$ cat config.mk
export PLATFORM = asap7
export DESIGN_NAME = spi_reg_writer_flat
export DESIGN_NICKNAME = d
export VERILOG_FILES = /design/src/rtl/spi_reg_writer_if.sv /design/src/rtl/spi_reg_writer.sv /design/src/flat_wrapper.sv
export SDC_FILE = /design/constraint.sdc
export NUM_CORES = 1
export LEC_CHECK = 0
export BUFFER_PORTS_ARGS = -buffer_cell BUFx2_ASAP7_75t_R
export CORE_UTILIZATION = 58
export CORNER = BC
export DETAILED_ROUTE_END_ITERATION = 12
export PLACE_DENSITY = 0.81
export SYNTH_ARGS = -nofsm -noshare
export SYNTH_HDL_FRONTEND = slang
export SYNTH_SLANG_ARGS = --single-unit
$ cat constraint.sdc
# times in ps, capacitances in fF
create_clock -name clk -period 245 [get_ports clk]
set_input_delay 0 -clock clk [delete_from_list [all_inputs] [get_ports clk]]
set_output_delay 0 -clock clk [all_outputs]
set_load 1 [all_outputs]
$ cat src/rtl/spi_reg_writer_if.sv
// Request handshake and SPI pin bundle for spi_reg_writer.
// master = request source / SPI observer, slave = spi_reg_writer.
interface spi_reg_writer_if;
    logic       req_valid;
    logic       req_ready;
    logic [6:0] req_addr;
    logic [7:0] req_data;
    logic       sclk;
    logic       copi;
    logic       ncs;
    logic       busy;
    logic       done;
    logic       err;

    modport master (
        output req_valid, req_addr, req_data,
        input  req_ready, sclk, copi, ncs, busy, done, err
    );

    modport slave (
        input  req_valid, req_addr, req_data,
        output req_ready, sclk, copi, ncs, busy, done, err
    );
endinterface

$ cat src/rtl/spi_reg_writer.sv
// Write-only SPI mode-0 controller sending {1'b1, addr[6:0], data[7:0]} frames, MSB first.
// Optional: define SPI_REG_WRITER_ADDR_CHECK_EN to reject requests with req_addr > MAX_ADDR.
module spi_reg_writer #(
    parameter int unsigned CLK_DIV  = 4,
    parameter logic [6:0]  MAX_ADDR = 7'h04
) (
    input logic              clk,
    input logic              rst,
    spi_reg_writer_if.slave  bus
);
    typedef enum logic [2:0] {
        IDLE,
        SETUP,
        SCLK_HI,
        SCLK_LO,
        HOLD,
        GAP
    } state_t;

    localparam logic [8:0] DIV = 9'(CLK_DIV);

    state_t      state;
    state_t      state_next;
    logic [8:0]  cnt;
    logic [8:0]  phase_len;
    logic        phase_end;
    logic [3:0]  bit_cnt;
    logic [15:0] shreg;
    logic        done_q;
    logic        accept;
    logic        bad_addr;

    assign accept = bus.req_valid && (state == IDLE);

`ifdef SPI_REG_WRITER_ADDR_CHECK_EN
    logic err_q;
    assign bad_addr = (bus.req_addr > MAX_ADDR);

    always_ff @(posedge clk or posedge rst) begin
        if (rst) begin
            err_q <= 1'b0;
        end else begin
            err_q <= accept && bad_addr;
        end
    end
`else
    assign bad_addr = 1'b0;
`endif

    // HOLD covers the trailing sclk-low phase plus the ncs hold time; GAP is one
    // cycle short because the following IDLE cycle completes the ncs-high gap.
    always_comb begin
        phase_len = DIV;
        case (state)
            HOLD:    phase_len = DIV << 1;
            GAP:     phase_len = DIV - 9'd1;
            default: phase_len = DIV;
        endcase
    end

    assign phase_end = (cnt == phase_len - 9'd1);

    always_ff @(posedge clk or posedge rst) begin
        if (rst) begin
            state <= IDLE;
        end else begin
            state <= state_next;
        end
    end

    always_comb begin
        state_next = state;
        case (state)
            IDLE:    if (accept && !bad_addr) state_next = SETUP;
            SETUP:   if (phase_end) state_next = SCLK_HI;
            SCLK_HI: if (phase_end) state_next = (bit_cnt == 4'd15) ? HOLD : SCLK_LO;
            SCLK_LO: if (phase_end) state_next = SCLK_HI;
            HOLD:    if (phase_end) state_next = GAP;
            GAP:     if (phase_end) state_next = IDLE;
            default: state_next = IDLE;
        endcase
    end

    always_ff @(posedge clk or posedge rst) begin
        if (rst) begin
            cnt     <= '0;
            bit_cnt <= '0;
            shreg   <= '0;
            done_q  <= 1'b0;
        end else begin
            done_q <= (state == GAP) && phase_end;
            if (state_next != state) begin
                cnt <= '0;
            end else if (state != IDLE) begin
                cnt <= cnt + 9'd1;
            end
            if (accept && !bad_addr) begin
                shreg   <= {1'b1, bus.req_addr, bus.req_data};
                bit_cnt <= '0;
            end else if (state == SCLK_HI && phase_end) begin
                shreg   <= {shreg[14:0], 1'b0};
                bit_cnt <= bit_cnt + 4'd1;
            end
        end
    end

    always_comb begin
        bus.req_ready = (state == IDLE);
        bus.busy      = (state != IDLE);
        bus.sclk      = (state == SCLK_HI);
        bus.ncs       = !(state == SETUP || state == SCLK_HI ||
                          state == SCLK_LO || state == HOLD);
        bus.copi      = !bus.ncs && shreg[15];
        bus.done      = done_q;
`ifdef SPI_REG_WRITER_ADDR_CHECK_EN
        bus.err       = err_q;
`else
        bus.err       = 1'b0;
`endif
    end
endmodule

$ cat src/flat_wrapper.sv
// flat-port wrapper written by rule: the top's interface ports become plain ports
module spi_reg_writer_flat 
#(
    parameter int unsigned CLK_DIV  = 4,
    parameter logic [6:0]  MAX_ADDR = 7'h04
)
  (clk, rst, bus_req_valid, bus_req_addr, bus_req_data, bus_req_ready, bus_sclk, bus_copi, bus_ncs, bus_busy, bus_done, bus_err);
  spi_reg_writer_if bus_i ();
  input logic clk;
  input logic rst;
  input wire logic [$bits(bus_i.req_valid)-1:0] bus_req_valid;
  input wire logic [$bits(bus_i.req_addr)-1:0] bus_req_addr;
  input wire logic [$bits(bus_i.req_data)-1:0] bus_req_data;
  output wire logic [$bits(bus_i.req_ready)-1:0] bus_req_ready;
  output wire logic [$bits(bus_i.sclk)-1:0] bus_sclk;
  output wire logic [$bits(bus_i.copi)-1:0] bus_copi;
  output wire logic [$bits(bus_i.ncs)-1:0] bus_ncs;
  output wire logic [$bits(bus_i.busy)-1:0] bus_busy;
  output wire logic [$bits(bus_i.done)-1:0] bus_done;
  output wire logic [$bits(bus_i.err)-1:0] bus_err;
  assign bus_i.req_valid = bus_req_valid;
  assign bus_i.req_addr = bus_req_addr;
  assign bus_i.req_data = bus_req_data;
  assign bus_req_ready = bus_i.req_ready;
  assign bus_sclk = bus_i.sclk;
  assign bus_copi = bus_i.copi;
  assign bus_ncs = bus_i.ncs;
  assign bus_busy = bus_i.busy;
  assign bus_done = bus_i.done;
  assign bus_err = bus_i.err;
  spi_reg_writer #(.CLK_DIV(CLK_DIV), .MAX_ADDR(MAX_ADDR)) u_core (.clk(clk), .rst(rst), .bus(bus_i));
endmodule
# [Yosys cells after proc, flatten, opt, wreduce, memory -nomap -nowiden]
# Cells that the tools add are included.
# Widths: inputs -> output; s select.
[classes] muxes=14 n_eq_ne=8 n_reduce_logical=13 add_sub_neg=3
[ops] op="$mux 16" n=2
[ops] op="$mux 3" n=6
[ops] op="$mux 9" n=2
[ops] op="$pmux 3 s5" n=1
[ops] op="$add 9x1->9 const B" n=1
[ops] op="$eq 9x9->1" n=1
[ops] op="$mux 4" n=2
[ops] op="$pmux 4 s2" n=1
[ops] op="$eq 3x2->1 const B" n=2
[ops] op="$eq 3x3->1 const B" n=2
[ops] op="$sub 4x1->5 const B" n=1
[ops] op="$add 4x1->4 const B" n=1
[ops] op="$eq 4x4->1 const B" n=1
[ops] op="$logic_and 1x1->1" n=4
[ops] op="$reduce_bool 2->1" n=2
[ops] op="$eq 3x1->1 const B" n=1
[ops] op="$logic_not 3->1" n=1
[ops] op="$logic_or 1x1->1" n=3
[ops] op="$ne 3x3->1" n=1
[ops] op="$reduce_bool 3->1" n=1
[ops] op="$reduce_or 2->1" n=1
[ops] op="$logic_not 1->1" n=1
[totals] regBits=33 in_bits=18

# [Logic depth before layout (Yosys ltp)]
# Gate-level depths: netlist of run 1.
[depth] depth_word=8 depth_mapped=9 depth_no_buf=6

# [Worst setup path before layout of run 1]
# No wires, ideal clock.
[synth_timing] path_kind="register to register" from="reg u_core.state[1]" to="reg u_core.cnt[7]" path_slack_ps=13.7 arrival_time_ps=216.7 path_stages_with_launch=8 t_required_ps=230.5 path_buffers=1 period_less_slack_ps=231.3 path_cell_list="DFFASRHQNx1 AND3x2 BUFx6f OR5x1 OR3x1 OR2x2 XOR2x2 AND2x4"
[synth_via] elab_cells_between_ends=21 cone_classes="add/sub (1); eq/ne (7); mux (8); reduce/logical (5)"
[synth_lines] element="from (decl)" line_no="spi_reg_writer.sv:22" text="state_t state;"
[synth_lines] element="from (signal assigned)" line_no="spi_reg_writer.sv:67" text="state <= state_next;"
[synth_lines] element="$logic_not 3->1 *"
[synth_lines] element="net bus_req_ready" line_no="flat_wrapper.sv:14" text="output wire logic [$bits(bus_i.req_ready)-1:0] bus_req_ready;"
[synth_lines] element="$logic_and 1x1->1" line_no="spi_reg_writer.sv:33" text="assign accept = bus.req_valid && (state == IDLE);"
[synth_lines] element="$mux 3" line_no="spi_reg_writer.sv:74" text="IDLE: if (accept && !bad_addr) state_next = SETUP;"
[synth_lines] element="$pmux 3 s5 *" line_no="spi_reg_writer.sv:73" text="case (state)"
[synth_lines] element="$ne 3x3->1 *" line_no="spi_reg_writer.sv:92" text="if (state_next != state) begin"
[synth_lines] element="$mux 9 / $reduce_bool 2->1 (equally long branches)"
[synth_lines] element="to (signal assigned)" line_no="spi_reg_writer.sv:95" text="cnt <= cnt + 9'd1;"
[synth_lines] element="to (decl)" line_no="spi_reg_writer.sv:24" text="logic [8:0] cnt;"
# The timed path passes the listed nets; every way through them passes the cells marked *.
# A chain may end at the register's enable or synchronous reset.

# [Worst setup path in the final report of run 1]
[layout_timing] from="reg u_core.state[1]" to="reg u_core.cnt[8]"
[layout_via] elab_chain_len=8 elab_cells_between_ends=21 cone_classes="add/sub (1); eq/ne (7); mux (8); reduce/logical (5)"
[layout_rtl] element="$eq 3x3->1" line_no="spi_reg_writer.sv:54, spi_reg_writer.sv:73"
[layout_rtl] element="$pmux 4 s2" line_no="spi_reg_writer.sv:54" text="case (state)"
[layout_rtl] element="$sub 4x1->5" line_no="spi_reg_writer.sv:61" text="assign phase_end = (cnt == phase_len - 9'd1);"
[layout_rtl] element="$eq 9x9->1" line_no="spi_reg_writer.sv:61"
[layout_rtl] element="$mux 3 (on tied branches)"
[layout_rtl] element="$pmux 3 s5" line_no="spi_reg_writer.sv:73"
[layout_rtl] element="$ne 3x3->1" line_no="spi_reg_writer.sv:92"
[layout_rtl] element="$mux 9 / $reduce_bool 2->1 (equally long branches)"
# Parallel ways exist; a longest one is shown, timed or not.

==> results, run 1 <==
- For this block, wires on M2 add up to 182 um.
- Static timing analysis puts the maximum clock frequency at 4250 MHz.
- The sequential fraction of design power is 39.7%.
- For this run the aggregate overflow at the end of global routing stands at 0.
- The final layout contains 314 nets.
- The first global-routing pass estimated 884 um of wire.
- Entering global routing, the biggest net connects 34 pins.
- Of the total power, the share spent switching nets is 32.1%.
- The startpoint of the lowest-slack hold path is bus_req_addr[6].
- The share of Yosys cell area claimed by the top area cell type is 46.6%.
- Detailed routing placed a total of 48 um of wire on M4.
- In this run the worst setup path begins at u_core.state[1].
- The count of antenna-violating nets left after detailed routing is 0.
- The hold violation count in the final report is 0.
- The data required time at the worst endpoint is 269 ps.
- The flow ran to the end, and the final reports show no timing, DRC or antenna violations.
- Summed over all instances, the cell type with the most area after synthesis is DFFASRHQNx1.
- The smallest setup slack after layout is 9.70 ps.
- At the end of routability-driven placement, the weighted congestion stood at 0.518.
- Across the run, the number of max-cap violations was 0.
- After synthesis, the netlist uses 28 different library cells.
- The worst-path cell with the longest stage delay is DFFASRHQNx1.
- Headroom to the max-slew limit came out at 36.0%.
- The post-CTS setup repair buffer count is 0.
- The peak fanout along the critical path is 9.
- The area growth from synthesis to layout is 30.9%.
- Adding up every negative setup slack in the final design gives 0 ps.
- The total CTS buffers is 5.
- For this run, the slowest stage of the critical path takes 60 ps.
- The total of buffers placed on input and output ports is 23.
- The share of the Yosys chip area taken by registers is 46.6%.
- The synthesized netlist occupies a cell area of 26.8 um^2.
- The final clock skew is 2.96 ps.
- After the first detailed-routing iteration, the DRC count stood at 40.
- The width of the die is 8.80 um.
- Among cell families on the critical path, the largest total delay comes from simple AND/OR/NAND/NOR gates.
- Leaving out fill and tap cells, the most frequent cell in the layout is BUFx2.
- The floorplan has 24 rows.
- For the finished layout, the period the worst path requires is 235 ps.
- Across the VDD grid, the largest voltage drop is 5390 uV.
- The number of antenna repair diodes is 0.
- After layout, the worst path uses 96.0% of the clock period.
- The H-tree was split into 2 levels.
- In this run, post-CTS repair resized a total of 0 instances.
- Traced cell by cell, the critical path runs through AND2x2 > AO21x1 > NAND2x1 > OR2x2 > AO221x1 > AND3x2.
- Detailed placement finished with a half-perimeter wire length of 313 um.
- Setup repair after global routing left no endpoint under its margin.
- The kind of launch point of the worst setup path is a register.
- For the pin with the worst max-slew slack, the measured transition is 205 ps.
- The number of pins exceeding their max-slew limit in the final report is 0.
- The worst-case setup slack after placement is 18.5 ps.
- The total of flip-flops plus latches after synthesis is 33.
- The total vias in the final route is 2128.
- The number of detailed-routing iterations run before antenna repair is 4.
- By area the synthesized netlist is led by DFFASRHQNx1 (47%), NAND2x1 (6.8%), OA211x2 (6.5%), AO21x1 (6.2%), INVx1 (4.1%).
- In this run the count of I/O pins placed on the die edge is 25.
- The number of endpoints failing setup at the final stage is 0.
- For this design the static power due to leakage is 18.1 nW.
- The clock power share is 17.7%.
- The number of buffers and inverters on the critical path is 0.
- In the final layout, the share of cells above drive strength 1 is 42.4%.
- The detailed-route wire length is 540 um.
- In this run the power density over the cells is 26000 mW/mm^2.
- The top cell types in the final layout, fill and taps aside, are BUFx2 (73), DFFASRHQNx1 (33), TIEHIx1 (33), INVx1 (25), NAND2x1 (21).
- The kind of critical path is reg2reg.
- The buffer cell driving the clock tree root is BUFx2.
- The number of buffers on the longest clock path is 2.
- Once the floorplan was initialized, standard cells occupied 61.3% of the core.
- In this run the critical register-to-register path is launched from u_core.state[1].
- Hold timing on the final database bottoms out at a slack of 8.62 ps.
- The vias per cell is 6.17.
- The internal portion of total power is 0.620 mW.
- The global router's overall resource usage is 9.06%.
- Summed over all nets, the switching power comes to 0.294 mW.
- Counting every instance in the synthesized netlist gives 194.
- The clock-pin transition on the worst setup and hold timing paths is 24 ps.
- The logic gate share of total power is 42.6%.
- The core occupancy in the finished layout is 80.3%.
- The floorplan step set the die height to 8.80 um.
- The clock net sink count is 33.
- The total area inside the core boundary comes to 43.7 um^2.
- The synthesis warning total is 1.
- In this run the worst hold path is classified as in2reg.
- The nature of the critical path endpoint is a register.
- The number of global-route vias before repair is 2044.
- TritonCTS built the clock tree.
- The post-route DRC violation count is 0.
- Dividing the detail-routed wire length by the instance count gives 1.57 um.
- The post-synthesis average cell area is 0.138 um^2.
- The die covers 77.5 um^2.
- The wire length on M3 is 286 um.
- The total of hold buffers inserted after clock tree synthesis is 45.
- The clock reaches the later pin of the worst-skew pair after 37 ps.
- STA puts the critical path data arrival time at 260 ps.
[Yosys cell counts]
master	number
AO221x1	1
XOR2x2	2
BUFx3	1
OAI21x1	3
OR2x2	3
AND4x1	3
NAND2x1	21
DFFASRHQNx1	33
NOR2x1	8
AOI21x1	3
AND2x2	10
BUFx6f	2
TIELOx1	1
OA21x2	7
OR3x1	5
AND3x1	11
BUFx4f	1
TIEHIx1	1
BUFx2	8
OA211x2	15
XNOR2x2	3
AND2x4	1
INVx1	25
AO32x1	2
OR4x1	2
OR5x1	1
AO21x1	19
AND3x2	2
[per-layer routing]
layer,global-route usage [%],share of wire [%],vias up
M7,0,0,-
M6,0,0,0
M5,3.48,4.1,0
M4,3.06,8.9,18
M3,19.0,53,130
M2,18.6,34,1166
M1,-,-,814
[through the flow]
step / power, mW / area, um^2 / cells
CTS: 0.901 / 35.1 / 345
floorplan: 0.644 / 28.2 / 226
global route: 0.939 / 35.1 / 345
detailed placement: 0.684 / 30.9 / 292
finish: 0.913 / 35.1 / 345
global placement: 0.681 / 30.9 / 292
[sequential cells by signal (all words and copies together), names as in the netlist]
signal           count
u_core.cnt           9
u_core.state         3
u_core.bus.done      1
u_core.shreg        16
u_core.bit_cnt       4
[worst register-to-register path: cells and delay by family, from the launching register on]
| family | cells | stage delay (ps) |
|---|---|---|
| AOI/OAI and AO/OA | 2 | 62 |
| DFF | 1 | 60 |
| and+or+nand+nor | 4 | 100 |
[power by group through the flow]
stage | sequential, mW | combinational, mW | clock [mW]
global placement | 0.366 | 0.315 | 0
CTS | 0.360 | 0.380 | 0.161
floorplan | 0.355 | 0.289 | 0
global route | 0.368 | 0.404 | 0.168
finish | 0.363 | 0.389 | 0.161
detailed placement | 0.366 | 0.318 | 0
[final cells by class]
class	instances	area, um^2
sequential	33	12.5
multi-input combinational	122	12.1
fill	211	8.62
timing repair buffer	75	5.63
tie	34	1.49
tap	48	1.40
inverter	25	1.09
clock buffer	8	0.948
[cells by family after synthesis]
group                     after synthesis  synth area share (%)
xor gates and xnor gates                5                  2.99
and+or+nand+nor                        67                  22.6
DFF                                    33                  46.6
buffers and inverters                  37                  8.10
other                                   2                 0.326
AOI/OAI and AO/OA                      50                  19.4
[path summary, 6_finish.rpt]
kind	endpoint	slack, ps	depth (start not counted)
max	u_core.cnt[8]	10	6
min	u_core.shreg[14]	9	5
max reg2reg	u_core.cnt[8]	10	6
min reg2reg	u_core.shreg[15]	48	2
max in group asynchronous	u_core.shreg[7]	202	2
min in group asynchronous	u_core.cnt[1]	10	2
Note: power is estimated with default switching activity, not from simulation.
==> inputs of run 2 (changes only) <==
--- a/config.mk
+++ b/config.mk
@@ -6,10 +6,10 @@
 export NUM_CORES = 1
 export LEC_CHECK = 0
 export BUFFER_PORTS_ARGS = -buffer_cell BUFx2_ASAP7_75t_R
-export CORE_UTILIZATION = 58
+export CORE_UTILIZATION = 55
 export CORNER = BC
 export DETAILED_ROUTE_END_ITERATION = 12
-export PLACE_DENSITY = 0.81
+export PLACE_DENSITY = 0.78
 export SYNTH_ARGS = -nofsm -noshare
 export SYNTH_HDL_FRONTEND = slang
 export SYNTH_SLANG_ARGS = --single-unit
==> constraint.sdc (replaced) <==
# times in ps, capacitances in fF
create_clock -name clk -period 228 [get_ports clk]
set_input_delay 0 -clock clk [delete_from_list [all_inputs] [get_ports clk]]
set_output_delay 0 -clock clk [all_outputs]
set_load 1 [all_outputs]
==> run 2 against run 1 <==
Sequential cell count unchanged. First-iteration DRC count increased by 63%. Largest cell class unchanged. Core utilization down 3.1 points. Setup slack worse by 7.2 ps. Clock power up 6%. Non-clock buffer count is 10 higher.
==> results, run 2 (synthesis gave the netlist of run 1 again) <==
- The floorplan row count is 25 (+4.2%).
- The post-layout net count is 324 (+3.2%).
- The sequential fraction of design power is 40.5% (+0.8 points).
- The per-cell routed wire length is 1.50 um (-4.3%).
- The flip-flop count of the largest register, all copies and words added was 16 (unchanged).
- The family with the most delay on the worst path is simple AND/OR/NAND/NOR gates.
- The number of max-cap violations is 0 (unchanged).
- The total of buffers placed on input and output ports is 23 (unchanged).
- The final total negative setup slack came to 0 ps (unchanged).
- The reg-to-reg setup timing slack was 2 ps (-7 ps).
- The number of non-filler instances in the completed layout came to 357 (+3.5%).
- The number of buffers on the longest clock path came to 2 (unchanged).
- The portion of the clock cycle consumed by the worst path in the final layout was 98.9% (+2.9 points).
- The placer's final routability congestion estimate is 0.525 (+1.3%).
- In this run the worst hold path is classified as in2async.
- The number of H-tree branching levels came to 2 (unchanged).
- The data required time at the worst endpoint came to 263 ps (-6 ps).
- The power density relative to cell area came to 26300 mW/mm^2 (+1.0%).
- The clock net sink count came to 33 (unchanged).
- The total core area is 46.7 um^2 (+6.7%).
- The largest net degree at the start of global routing is 32 (-5.9%).
- The global router's overall resource usage was 8.85% (-0.20 points).
- The root buffer cell chosen for the clock tree is BUFx2.
- Compared with the post-synthesis result, the final layout area differs by 34.2%.
- The hold violation count in the final report is 0 (unchanged).
- The most common cell after layout, fill and taps aside is BUFx2.
- The kind of launch point of the worst setup path is a register.
- The flow ran to the end, and the final reports show no timing, DRC or antenna violations.
- The maximum single-stage delay on the critical path is 60 ps (about the same).
- The final clock skew is 3.36 ps (+0.395 ps).
- The final period demand of the worst path is 226 ps (-9.75 ps).
- In the layout the commonest cells are BUFx2 (74), DFFASRHQNx1 (33), TIEHIx1 (33), INVx1 (25), NAND2x1 (21).
- The kind of critical path is reg2reg.
- The chip height is 8.98 um (+2.1%).
- The worst reg2reg path endpoint is u_core.shreg[14].
- The instance count after placement with tap cells included is 303 (+3.8%).
- The switching power share of the total is 32.8% (+0.64 points).
- The clock latency on the worst-skew pair was 38 ps (about the same).
- The count of boundary I/O pins is 25 (unchanged).
- The number of global-route vias before repair is 1998 (-2.3%).
- The total of hold buffers inserted after clock tree synthesis is 46 (+2.2%).
- The internal portion of total power is 0.636 mW (+2.6%).
- The wire length of the first global-routing pass is 882 um (-0.23%).
- The starting density of the core is 57.5% (-3.8 points).
- The final HPWL from detailed placement is 355 um (+13%).
- The number of DRC markers after the initial detailed-route iteration is 65 (+63%).
- The number of endpoints failing setup at the final stage was 0 (unchanged).
- The detailed-route wire length is 535 um (-0.93%).
- The area of the die is 80.7 um^2 (+4.2%).
- The maximum VDD drop was 4940 uV (-8.4%).
- The clock-pin transition on the worst setup and hold timing paths is 25 ps (about the same).
- Setup repair after global routing left no endpoint under its margin.
- The max-slew headroom at the worst pin is 59.6% (+24 points).
- The fraction of final layout cells sized beyond drive strength 1 came to 44.3% (+1.9 points).
- The length in cells of the worst reg-to-reg path is 7 (+1).
- The net switching component of the power came to 0.310 mW (+5.6%).
- The worst-path cell with the longest stage delay is DFFASRHQNx1.
- The number of detailed-routing iterations run before antenna repair is 2 (-2).
- The width of the die is 8.98 um (+2.1%).
- The static leakage is 19.3 nW (+6.5%).
- The count of antenna-violating nets left after detailed routing was 0 (unchanged).
- The transition time at the pin with the least slew margin is 129 ps (-75.5 ps).
- The clock power share is 18.1% (+0.4 points).
- The total congestion overflow after global routing is 0 (unchanged).
- The total CTS buffers came to 5 (unchanged).
- The nature of the critical path endpoint is a register.
- The critical path depth was 7 (+1).
- The total vias in the final route is 2140 (+0.56%).
- The maximum clock rate is 4430 MHz (+4.3%).
- In the final layout, the registers with the most flip-flops are u_core.shreg x16, u_core.cnt x9, u_core.bit_cnt x4.
- The signal on the critical path passes through INVx1 > AND4x1 > AND3x1 > BUFx6f > NAND2x1 > OA211x2 > AO21x1.
- The number of antenna repair diodes is 0 (unchanged).
- The buffers plus inverters on the worst setup path is 2 (+2).
- The data arrival time at the worst-slack endpoint was 261 ps (about the same).
- The total of fill cells in the finished design was 237 (+12%).
- The vias per cell is 5.99 (-2.8%).
- The post-route DRC violation count came to 0 (unchanged).
- The logic gate share of total power is 41.4% (-1.2 points).
- The register with the most flip-flops in the final layout is u_core.shreg.
- The post-CTS setup repair buffer count is 0 (unchanged).
- In this run the critical register-to-register path is launched from u_core.state[1].
- The number of pins exceeding their max-slew limit in the final report came to 0 (unchanged).
- The peak fanout along the critical path is 31 (+22).
- TritonCTS built the clock tree.
- The number of instances resized during post-cts repair is 0 (unchanged).
==> run 2: cell count changes in the layout (fill, tap and decap cells not counted) <==
cell and delta:
BUFx12 +1, BUFx2 +1, BUFx3 +9, BUFx8 -2, INVx4 +1
==> run 2: worst reg2reg max path: cells and delay by family (launching register included) <==
family / cells / stage delay [ps]
flops: 1 / 60
simple gates: 3 / 75
buf+inv: 2 / 44
compound gates: 2 / 44
==> run 2: worst max-delay path by stage <==
stage                    startpoint          endpoint  slack, ps
global route        u_core.state[1]  u_core.shreg[14]        0.2
floorplan           u_core.state[1]     u_core.cnt[7]        0.5
CTS                 u_core.state[1]   u_core.shreg[6]          9
global placement    u_core.state[1]     u_core.cnt[8]         16
detailed placement  u_core.state[1]     u_core.cnt[8]         13
finish              u_core.state[1]  u_core.shreg[14]          2
==> run 2: layer usage <==
| metal | share of wire (%) | wire (um) | GRT usage (%) |
|---|---|---|---|
| M2 | 34 | 182 | 18.7 |
| M3 | 52 | 280 | 18.7 |
| M4 | 9.7 | 52 | 2.62 |
| M5 | 3.7 | 20 | 2.86 |
| M6 | 0 | 0 | 0 |
| M7 | 0 | 0 | 0 |
==> run 2: power by group through the flow <==
stage                     clock, mW  combinational, mW  sequential, mW
after floorplan                   0              0.311           0.381
after global placement            0              0.361           0.387
after detailed placement          0              0.365           0.388
after CTS                     0.174              0.387           0.382
after global routing          0.179              0.407           0.388
final                         0.171              0.392           0.383
==> run 2: final cells by class <==
class                           count  area [um^2]  area share [%]
Clock buffer                        7        0.831            2.31
Clock inverter                      1       0.0875           0.243
Inverter                           25         1.09            3.04
Multi-Input combinational cell    122         12.1            33.5
Sequential cell                    33         12.5            34.7
Tap cell                           50         1.46            4.05
Tie cell                           34         1.49            4.13
Timing Repair Buffer               85         6.49            18.0
==> run 2: metrics by stage <==
stage / power, mW / utilization, % / hold slack [ps] / area (um^2) / setup slack (ps)
after CTS: 0.943 / 77.2 / 2.01 / 36.0 / 9.40
after floorplan: 0.692 / - / 2.92 / 28.2 / 0.544
after global routing: 0.974 / 77.2 / 3.38 / 36.0 / 0.176
final: 0.946 / 77.2 / 2.00 / 36.0 / 2.46
after global placement: 0.748 / 68.0 / 14.7 / 31.7 / 15.7
after detailed placement: 0.753 / 68.0 / 14.8 / 31.7 / 12.9
